## config.mk

```make
export PLATFORM = asap7
export DESIGN_NAME = joy2quad_accel
export DESIGN_NICKNAME = d
export VERILOG_FILES = /design/src/rtl/joy2quad_accel.sv
export SDC_FILE = /design/constraint.sdc
export NUM_CORES = 1
export LEC_CHECK = 0
export ABC_CLOCK_PERIOD_IN_PS = 430
export BUFFER_PORTS_ARGS = -buffer_cell BUFx2_ASAP7_75t_R
export CAP_MARGIN = 0
export CORE_ASPECT_RATIO = 2
export CORE_MARGIN = 1.2
export CORE_UTILIZATION = 60
export CORNER = BC
export CTS_BUF_LIST = BUFx4_ASAP7_75t_R BUFx8_ASAP7_75t_R
export CTS_CLUSTER_SIZE = 40
export DETAILED_ROUTE_END_ITERATION = 8
export PLACE_DENSITY_LB_ADDON = 0.05
export SKIP_LAST_GASP = 1
export SYNTH_ARGS = -nofsm -noshare
export SYNTH_HDL_FRONTEND = slang
export SYNTH_SLANG_ARGS = --single-unit
export TNS_END_PERCENT = 1
```

## constraint.sdc

```tcl
# times in ps, capacitances in fF
create_clock -name CLK -period 430 [get_ports CLK]
set_input_delay 0 -clock CLK [delete_from_list [all_inputs] [get_ports CLK]]
set_output_delay 0 -clock CLK [all_outputs]
set_load 2 [all_outputs]
```

## src/rtl/joy2quad_accel.sv

```systemverilog
// Joystick button pairs to Gray-code quadrature streams, one per channel.
// Step period starts at clkdiv+1 cycles and halves per level while held.
module joy2quad_accel #(
  parameter int CHANNELS   = 2,
  parameter int DIV_W      = 32,
  parameter int ACCEL_MAX  = 3,
  parameter int HOLD_EDGES = 16
) (
  input  logic                  CLK,
  input  logic                  RESET_N,
  input  logic [DIV_W-1:0]      clkdiv,
  input  logic                  accel_en,
  input  logic [CHANNELS-1:0]   left,
  input  logic [CHANNELS-1:0]   right,
  output logic [2*CHANNELS-1:0] steer,
  output logic [CHANNELS-1:0]   moving
);

  localparam int LW = (ACCEL_MAX > 0) ? $clog2(ACCEL_MAX + 1) : 1;
  localparam int HW = (HOLD_EDGES > 1) ? $clog2(HOLD_EDGES) : 1;
  localparam logic [LW-1:0] LVL_MAX  = LW'(ACCEL_MAX);
  localparam logic [HW-1:0] HOLD_TOP = HW'(HOLD_EDGES - 1);

  typedef enum logic [1:0] {
    D_IDLE,
    D_LEFT,
    D_RIGHT
  } dir_e;

  function automatic logic [1:0] gray(input logic [1:0] p);
    logic [1:0] g;
    unique case (p)
      2'd0: g = 2'b00;
      2'd1: g = 2'b01;
      2'd2: g = 2'b11;
      default: g = 2'b10;
    endcase
    return g;
  endfunction

  for (genvar c = 0; c < CHANNELS; c++) begin : g_ch
    dir_e             dir;
    dir_e             prev_d, prev_q;
    logic [1:0]       ph_d, ph_q;
    logic [DIV_W-1:0] cnt_d, cnt_q;
    logic [LW-1:0]    lvl_d, lvl_q, lvl_b;
    logic [HW-1:0]    hold_d, hold_q, hold_b;
    logic             mov_d, mov_q;
    logic             step;

    always_comb begin
      dir    = D_IDLE;
      prev_d = prev_q;
      ph_d   = ph_q;
      cnt_d  = cnt_q;
      lvl_d  = lvl_q;
      hold_d = hold_q;
      lvl_b  = lvl_q;
      hold_b = hold_q;
      step   = 1'b0;

      unique case (1'b1)
        left[c] & ~right[c]: dir = D_LEFT;
        right[c] & ~left[c]: dir = D_RIGHT;
        default:             dir = D_IDLE;
      endcase
      mov_d = (dir != D_IDLE);

      if (dir == D_IDLE) begin
        cnt_d  = '0;
        lvl_d  = '0;
        hold_d = '0;
        prev_d = D_IDLE;
      end else begin
        prev_d = dir;
        // A new press or reversal restarts acceleration and steps at once.
        if (dir != prev_q) begin
          lvl_b  = '0;
          hold_b = '0;
          step   = 1'b1;
        end else if (cnt_q == '0) begin
          step = 1'b1;
        end else begin
          cnt_d = cnt_q - DIV_W'(1);
        end

        if (step) begin
          ph_d = (dir == D_LEFT) ? ph_q + 2'd1 : ph_q - 2'd1;
          if (hold_b == HOLD_TOP) begin
            hold_d = '0;
            if (accel_en && lvl_b != LVL_MAX) begin
              lvl_d = lvl_b + LW'(1);
            end else begin
              lvl_d = lvl_b;
            end
          end else begin
            hold_d = hold_b + HW'(1);
            lvl_d  = lvl_b;
          end
          cnt_d = accel_en ? (clkdiv >> lvl_d) : clkdiv;
        end
      end

      if (!accel_en) begin
        lvl_d = '0;
      end
    end

    always_ff @(posedge CLK or negedge RESET_N) begin
      if (!RESET_N) begin
        prev_q <= D_IDLE;
        ph_q   <= '0;
        cnt_q  <= '0;
        lvl_q  <= '0;
        hold_q <= '0;
        mov_q  <= 1'b0;
      end else begin
        prev_q <= prev_d;
        ph_q   <= ph_d;
        cnt_q  <= cnt_d;
        lvl_q  <= lvl_d;
        hold_q <= hold_d;
        mov_q  <= mov_d;
      end
    end

    assign steer[2*c +: 2] = gray(ph_q);
    assign moving[c]       = mov_q;
  end

endmodule

```

==> flow_metrics.py, run 1 <==
metrics = {
    "layout": {
        "leading_cell_type_in_the_layout_fill_and_taps_excluded": "BUFx2_ASAP7_75t_R",
        "stdcell_area_um2": 123,
        "layout-drive-gt1-share_pct": 38.2,
        "final_net_count": 1034,
        "flow.area_growth_from_synthesis_pct": 12.6,
        "antennaDiodeCount": 0,
        "filler_cell_count_in_the_final_layout": 995,
        "most-common-layout-cells": "138 x BUFx2_ASAP7_75t_R, 86 x DFFASRHQNx1_ASAP7_75t_R, 86 x TIEHIx1_ASAP7_75t_R",
    },
    "floorplanning": {
        "floorplan.die.width_um": 12.0,
        "placeableCoreArea_um2": 180,
        "placementRows": 70,
        "i_o_pin_count": 45,
        "starting_density_pct": 61.1,
        "fp.dieArea_um2": 257,
        "chipHeight_um": 21.5,
    },
    "status": {
        "status": "finished clean",
    },
    "sta": {
        "maximum_clock_frequency_mhz": 2840,
        "worst_clock_skew_ps": 3.64,
        "setup_viol": 0,
        "finalCriticalPeriod_ps": 352,
        "tightest_slew_ps": 155,
        "timing.setup.tns_ps": 0,
        "period_share_pct": 81.9,
        "hold_viol_final": 0,
        "report.final.slew_viol_count": 0,
        "fin_ws_ps": 77.7,
        "grt_setup_unrepaired": "false",
        "max_slew_margin_pct": 51.5,
    },
    "power_and_ir_drop": {
        "seqPwrFrac_pct": 34.7,
        "power.net_switching_uw": 322,
        "p_per_area_mw_per_mm2": 7010,
        "ir_drop_mv": 2.39,
        "pwr-share-comb_pct": 44.5,
        "power_leakage_nw": 67.4,
        "swShare_pct": 37.1,
        "clock_power_share_pct": 20.7,
        "p_int_uw": 544,
    },
    "worst_setup_path": {
        "delay_heaviest_family_cp": "simple AND/OR/NAND/NOR gates",
        "critical_path_arrival_ps": 389,
        "critical_path.cell_chain": "AND5x2 > AND4x1 > AND4x1 > NOR2x2 > NOR2x2 > AND2x4 > AO21x1 > BUFx2",
        "worst-path-buf-inv": 1,
        "critical_path.slowest_cell": "DFFASRHQNx1_ASAP7_75t_R",
        "worst_setup_path_end_kind": "register",
        "cpPeakStageDelay_ps": 59,
        "type_of_the_worst_setup_path": "reg -> reg",
        "worstSetupStartpointType": "register",
        "cp_max_fo": 35,
        "cp_data_required_time_ps": 467,
    },
    "drt": {
        "drt-initial-drc-count": 260,
        "finalWirelength_um": 2730,
        "detailed_routed_wire_length_on_m4_um": 269,
        "wl_per_cell_um": 2.39,
        "drt.antenna.violating_nets": 0,
        "detail_route.drc_violations": 0,
        "detail_route.first_pass.iterations": 6,
        "m3WireLength_um": 1590,
        "wl_m2_um": 776,
        "via_per_inst": 7.89,
        "detailroute.via_count": 8990,
    },
    "placement": {
        "post_place_cell_area_um2": 115,
        "gp_routability_congestion": 0.592,
        "post-place-ws_ps": 97.4,
        "port_buffers": 44,
        "post-dp-hpwl_um": 1950,
    },
    "cts": {
        "worst_skew_pair.late_latency_ps": 50,
        "htreeDepth": 3,
        "post_cts.repair.setup_buffers": 0,
        "cts.path.max_buffers": 2,
        "cts_root_buffer": "BUFx4_ASAP7_75t_R",
        "numCtsBuffers": 9,
        "clock_sinks": 86,
        "cts_tree": "done",
        "worst_setup_hold_path_clk_slew_ps": 19,
    },
    "synthesis": {
        "synthXorXnorAreaFrac_pct": 9.06,
        "yosys_register_bits": 86,
        "seq_area_frac_synth_pct": 29.7,
        "synth_cells": 829,
        "yosysUniqueCellTypes": 41,
        "post_synth_and_or_nand_nor_area_fraction_pct": 26.7,
        "share_of_the_synthesized_area_in_compound_gates_ao_oa_aoi_oai_pct": 26.9,
        "synth-adder-area-share_pct": 0,
        "avgSynthCellArea_um2": 0.132,
        "synth_comb_area_leader": "compound AO/OA/AOI/OAI gates",
        "syn_area_um2": 110,
        "synth_top_flop_cell": "DFFASRHQNx1_ASAP7_75t_R",
        "synth_async_sr_flop_share_pct": 100,
        "synth.yosys.warnings": 1,
    },
    "global_routing": {
        "overall_global_routing_resource_usage_pct": 13.1,
        "pin_count_of_the_biggest_net_entering_global_routing": 56,
        "grt_pass1_wl_um": 4270,
        "first_global_vias": 8419,
        "globalRoute.totalOverflow": 0,
    },
    "flow_run": {
        "max-cap-violations": 0,
    },
    "min_path": {
        "min-delay-path-class": "in -> reg",
    },
}
## what timing repair did
action | CTS | global route
endpoints found under the hold margin | 115 | 1
gates resized for setup | 0 | 0
setup endpoints to repair | 0 | 0
hold buffers | 93 | 1
## synth_stat cells (2+ instances only)
library cell,count,share of area (%)
OR4x1_ASAP7_75t_R,17,1.6
NOR2x1_ASAP7_75t_R,7,0.56
OA211x2_ASAP7_75t_R,15,1.6
AOI211x1_ASAP7_75t_R,9,1.4
BUFx6f_ASAP7_75t_R,7,0.93
NAND2x1_ASAP7_75t_R,32,2.6
AO22x1_ASAP7_75t_R,15,1.8
BUFx3_ASAP7_75t_R,9,0.72
AND2x2_ASAP7_75t_R,74,5.9
BUFx2_ASAP7_75t_R,61,4.1
OA31x2_ASAP7_75t_R,3,0.60
AO22x2_ASAP7_75t_R,2,0.27
OR2x2_ASAP7_75t_R,12,0.96
AOI21x1_ASAP7_75t_R,40,4.3
INVx1_ASAP7_75t_R,38,1.5
OA21x2_ASAP7_75t_R,31,2.9
NOR2x2_ASAP7_75t_R,3,0.40
AO21x2_ASAP7_75t_R,6,0.56
OR3x1_ASAP7_75t_R,30,2.4
AO221x1_ASAP7_75t_R,24,3.2
XNOR2x2_ASAP7_75t_R,54,7.9
AO32x1_ASAP7_75t_R,50,5.3
AND4x1_ASAP7_75t_R,41,3.8
AND5x1_ASAP7_75t_R,15,1.6
AND2x4_ASAP7_75t_R,5,0.66
XOR2x2_ASAP7_75t_R,8,1.2
AO21x1_ASAP7_75t_R,57,4.5
DFFASRHQNx1_ASAP7_75t_R,86,30
AND3x1_ASAP7_75t_R,62,4.9
NAND3x1_ASAP7_75t_R,5,0.73
## power groups by stage
stage | clock [mW] | combinational [mW] | sequential, mW
2_1_floorplan | 0 | 0.314 | 0.301
3_5_place_dp | 0 | 0.359 | 0.307
5_1_grt | 0.187 | 0.399 | 0.303
6_report | 0.179 | 0.386 | 0.301
3_3_place_gp | 0 | 0.356 | 0.305
4_1_cts | 0.179 | 0.383 | 0.301
## area by class of cell
cell class                      count  area [µm²]  share of cell area [%]
Clock inverter                      4       0.262                   0.213
Clock buffer                       12        1.30                    1.05
Sequential cell                    86        32.6                    26.4
Tie cell                           86        3.76                    3.05
Timing Repair Buffer              148        10.9                    8.86
Tap cell                          140        4.08                    3.31
Multi-Input combinational cell    625        68.8                    55.7
Inverter                           39        1.76                    1.43
## path summary, 6_finish.rpt
check                                                 start                            end  slack (ps)  cells past startpoint
max in group asynchronous                           RESET_N    g_ch[0].cnt_q[27]$_DFF_PN0_         363                      6
worst max-delay path             g_ch[1].cnt_q[0]$_DFF_PN0_    g_ch[1].cnt_q[12]$_DFF_PN0_          78                      8
worst min-delay path                             clkdiv[14]    g_ch[0].cnt_q[14]$_DFF_PN0_         0.9                      4
worst min register to register  g_ch[1].ph_q[1]$_DFFE_PN0P_    g_ch[1].ph_q[1]$_DFFE_PN0P_          46                      1
worst max register to register   g_ch[1].cnt_q[0]$_DFF_PN0_    g_ch[1].cnt_q[12]$_DFF_PN0_          78                      8
min in group asynchronous                           RESET_N  g_ch[1].hold_q[3]$_DFFE_PN0P_           8                      6
## cells by family (layout without fill, tap and decap cells)
kind of cell	count (synthesis)	after routing
AOI/OAI and AO/OA	256	256
and+or+nand+nor	307	307
other	1	86
xor gates and xnor gates	62	62
buffers and inverters	117	203
DFF	86	86
## metrics by stage
stage / util [%] / power [mW] / cells / hold WS (ps)
floorplan: - / 0.614 / 914 / -16.9
global placement: 64.1 / 0.661 / 1030 / 17.7
detailed placement: 64.1 / 0.666 / 1030 / 18.6
CTS: 68.7 / 0.863 / 1139 / 0.166
global route: 68.7 / 0.889 / 1140 / 0.132
finish: 68.7 / 0.866 / 1140 / 0.861
## state kept, by name, summed over array words and instances, names as in the netlist
| signal | cells |
|---|---|
| g_ch.cnt_q | 64 |
| g_ch.hold_q | 8 |
| g_ch.lvl_q | 4 |
| g_ch.ph_q | 4 |
| g_ch.prev_q | 4 |
| g_ch.mov_q | 2 |
## layer usage
metal / global-route usage, % / part of all wire [%]
M7: 0 / 0
M2: 25.6 / 28
M4: 1.85 / 9.9
M3: 31.5 / 58
M6: 0 / 0
M5: 3.30 / 3.3
## worst min-delay path: cells and delay by family
| family | cells | cell delay, ps |
|---|---|---|
| buffers and inverters | 2 | 30 |
| AOI/OAI and AO/OA | 2 | 33 |
Note: power is estimated with default switching activity, not from simulation.
==> run 2: changes to the inputs <==
--- a/config.mk
+++ b/config.mk
@@ -5,7 +5,8 @@
 export SDC_FILE = /design/constraint.sdc
 export NUM_CORES = 1
 export LEC_CHECK = 0
-export ABC_CLOCK_PERIOD_IN_PS = 430
+export ABC_AREA = 1
+export ABC_CLOCK_PERIOD_IN_PS = 335
 export BUFFER_PORTS_ARGS = -buffer_cell BUFx2_ASAP7_75t_R
 export CAP_MARGIN = 0
 export CORE_ASPECT_RATIO = 2
==> constraint.sdc (replaced) <==
# times in ps, capacitances in fF
create_clock -name CLK -period 335 [get_ports CLK]
set_input_delay 0 -clock CLK [delete_from_list [all_inputs] [get_ports CLK]]
set_output_delay 0 -clock CLK [all_outputs]
set_load 2 [all_outputs]
==> flow_metrics.py, run 2 <==
metrics = {
    "global_routing": {
        "globalRoutem2Util_pct": 21.7,
        "grt_pass1_wl_um": 4510,
        "globalRoute.totalOverflow": 0,
        "global_route.usage.m3_pct": 31.8,
        "gr-max-usage-layer": "M3",
        "pin_count_of_the_biggest_net_entering_global_routing": 40,
        "first_global_vias": 9064,
        "overall_global_routing_resource_usage_pct": 12.3,
        "global_route.usage.m4_pct": 2.26,
    },
    "layout": {
        "reg.largest.list": "g_ch.cnt_q x64, g_ch.hold_q x8",
        "filler_cell_count_in_the_final_layout": 1225,
        "flow.area_growth_from_synthesis_pct": 14.3,
        "antennaDiodeCount": 0,
        "final_net_count": 1265,
        "most-common-layout-cells": "180 x NAND2x1_ASAP7_75t_R, 154 x BUFx2_ASAP7_75t_R, 143 x AOI21x1_ASAP7_75t_R",
        "final_cell_count_no_fill": 1378,
        "max_ffs_per_register": 64,
        "stdcell_area_um2": 142,
        "leading_cell_type_in_the_layout_fill_and_taps_excluded": "NAND2x1_ASAP7_75t_R",
        "layout-drive-gt1-share_pct": 23.9,
        "final_core_util_pct": 70.5,
        "largest-register": "g_ch.cnt_q",
    },
    "worst_setup_path": {
        "cp_max_fo": 17,
        "critical_path_arrival_ps": 359,
        "cpPeakStageDelay_ps": 52,
        "critical_path.cell_chain": "INVx1 > OAI21x1 > NAND2x1 > NOR2x2 > NAND2x2 > NOR2x1 > INVx2 > NAND2x2 > NAND2x2 > BUFx6f > NAND2x1 > OAI21x1 > BUFx2 > AOI22x1 > BUFx2 > AOI21x1 > BUFx2",
        "worst-path-buf-inv": 6,
        "worstSetupStartpointType": "register",
        "type_of_the_worst_setup_path": "reg -> reg",
        "critical_path.slowest_cell": "DFFASRHQNx1_ASAP7_75t_R",
        "worst_setup_path_end_kind": "register",
        "delay_heaviest_family_cp": "simple AND/OR/NAND/NOR gates",
        "cp_data_required_time_ps": 373,
    },
    "cts": {
        "clock_sinks": 86,
        "htreeDepth": 3,
        "worst_setup_hold_path_clk_slew_ps": 20,
        "worst_skew_pair.late_latency_ps": 51,
        "numCtsBuffers": 9,
        "cts.path.max_buffers": 2,
        "cts_root_buffer": "BUFx4_ASAP7_75t_R",
        "cts_tree": "done",
    },
    "placement": {
        "gp_routability_congestion": 0.582,
        "placed_cells": 1249,
        "post-place-ws_ps": 45.1,
        "post-dp-hpwl_um": 2120,
        "port_buffers": 44,
        "post_place_cell_area_um2": 132,
    },
    "drt": {
        "drt-initial-drc-count": 129,
        "wl_per_cell_um": 2.03,
        "detailroute.via_count": 9321,
        "drt.antenna.violating_nets": 0,
        "via_per_inst": 6.76,
        "finalWirelength_um": 2800,
        "detail_route.first_pass.iterations": 3,
        "detail_route.drc_violations": 0,
    },
    "power_and_ir_drop": {
        "p_per_area_mw_per_mm2": 9180,
        "power_leakage_nw": 73.7,
        "total_power_mw": 1.30,
        "ir_drop_mv": 3.19,
    },
    "synthesis": {
        "seq_area_frac_synth_pct": 26.2,
        "avgSynthCellArea_um2": 0.123,
        "yosys_register_bits": 86,
        "syn_area_um2": 124,
        "synth_area_leader_cell": "DFFASRHQNx1_ASAP7_75t_R",
        "synth_async_sr_flop_share_pct": 100,
        "yosysUniqueCellTypes": 34,
        "cell_with_the_most_instances_after_synthesis": "NAND2x1_ASAP7_75t_R",
        "synth_cells": 1008,
        "yosys-top-cells-count": "180 x NAND2x1_ASAP7_75t_R, 143 x AOI21x1_ASAP7_75t_R, 131 x OAI21x1_ASAP7_75t_R",
        "post_synth_main_area_contributors": "DFFASRHQNx1_ASAP7_75t_R 26%, AOI21x1_ASAP7_75t_R 13%, NAND2x1_ASAP7_75t_R 13%",
        "synth_top_flop_cell": "DFFASRHQNx1_ASAP7_75t_R",
        "synth.yosys.warnings": 1,
        "synth_top_area_share_pct": 26.2,
    },
    "sta": {
        "hold_viol_final": 0,
        "final.hold.worst_slack_ps": 2.95,
        "setup_viol": 0,
        "fin_ws_ps": 14.2,
        "grt_setup_unrepaired": "false",
        "worst_clock_skew_ps": 3.47,
        "timing.setup.tns_ps": 0,
        "period_share_pct": 95.8,
        "finalCriticalPeriod_ps": 321,
        "max_slew_margin_pct": 42.6,
        "report.final.slew_viol_count": 0,
        "maximum_clock_frequency_mhz": 3120,
        "tightest_slew_ps": 184,
    },
    "flow_run": {
        "max-cap-violations": 0,
    },
    "floorplanning": {
        "fp.dieArea_um2": 286,
        "floorplan.die.width_um": 12.6,
        "placementRows": 74,
        "placeableCoreArea_um2": 202,
        "starting_density_pct": 61.6,
        "i_o_pin_count": 45,
        "chipHeight_um": 22.8,
    },
    "status": {
        "status": "finished clean",
    },
    "min_path": {
        "min-delay-path-class": "in -> reg",
    },
}
[run 2: repair_timing]
| item | in CTS | in global routing |
|---|---|---|
| hold endpoints to repair | 112 | 0 |
| gates resized for setup | 0 | 0 |
| hold buffers | 110 | 0 |
| setup endpoints to repair | 0 | 5 |
| setup buffers | 0 | 4 |
[run 2: kinds of logic (layout without fill, tap and decap cells)]
kind of cell / count (synthesis) / after routing / synth area share, %
AO/OA/AOI/OAI: 346 / 346 / 32.0
XOR/XNOR: 52 / 52 / 6.71
buffers and inverters: 179 / 316 / 8.71
flip-flops: 86 / 86 / 26.2
other: 1 / 86 / 0.0352
AND/OR/NAND/NOR: 344 / 344 / 26.3
[run 2: power by group]
group	switching, mW	total [mW]	internal (mW)	leakage, nW
clock	0.139	0.224	0.0845	1.03
sequential	0.0602	0.411	0.351	9.25
combinational	0.367	0.670	0.302	63.4
total	0.567	1.30	0.738	73.7
[run 2: worst paths after layout]
| path | from | end | slack (ps) | cells after the start |
|---|---|---|---|---|
| setup / recovery | g_ch[0].prev_q[0]$_DFF_PN0_ | g_ch[0].cnt_q[15]$_DFF_PN0_ | 14 | 17 |
| max in group asynchronous | RESET_N | g_ch[0].hold_q[2]$_DFFE_PN0P_ | 271 | 5 |
| min in group asynchronous | RESET_N | g_ch[0].cnt_q[16]$_DFF_PN0_ | 6 | 4 |
| setup reg to reg | g_ch[0].prev_q[0]$_DFF_PN0_ | g_ch[0].cnt_q[15]$_DFF_PN0_ | 14 | 17 |
| hold reg to reg | g_ch[0].lvl_q[1]$_DFFE_PN0P_ | g_ch[0].lvl_q[1]$_DFFE_PN0P_ | 38 | 1 |
| hold / removal | clkdiv[8] | g_ch[0].cnt_q[8]$_DFF_PN0_ | 3 | 6 |
[run 2: metal layers]
layer / wire length (µm) / share of wire [%] / vias to the layer above
M1: - / - / 3644
M2: 819 / 29 / 5236
M3: 1750 / 63 / 409
M4: 180 / 6.4 / 32
M5: 48 / 1.7 / 0
M6: 0 / 0 / 0
M7: 0 / 0 / -
[run 2: layout make-up]
class	instances	area, µm²	area share (%)
Tap cell	148	4.32	3.04
Sequential cell	86	32.6	22.9
Tie cell	86	3.76	2.65
Inverter	123	5.48	3.86
Timing Repair Buffer	178	13.7	9.66
Multi-Input combinational cell	742	80.8	56.9
Clock inverter	4	0.292	0.205
Clock buffer	11	1.12	0.790
[run 2: tightest hold or removal path: cells and delay by family]
family	cells	cell delay, ps
buf+inv	3	38
simple gates	1	13
compound gates	2	16
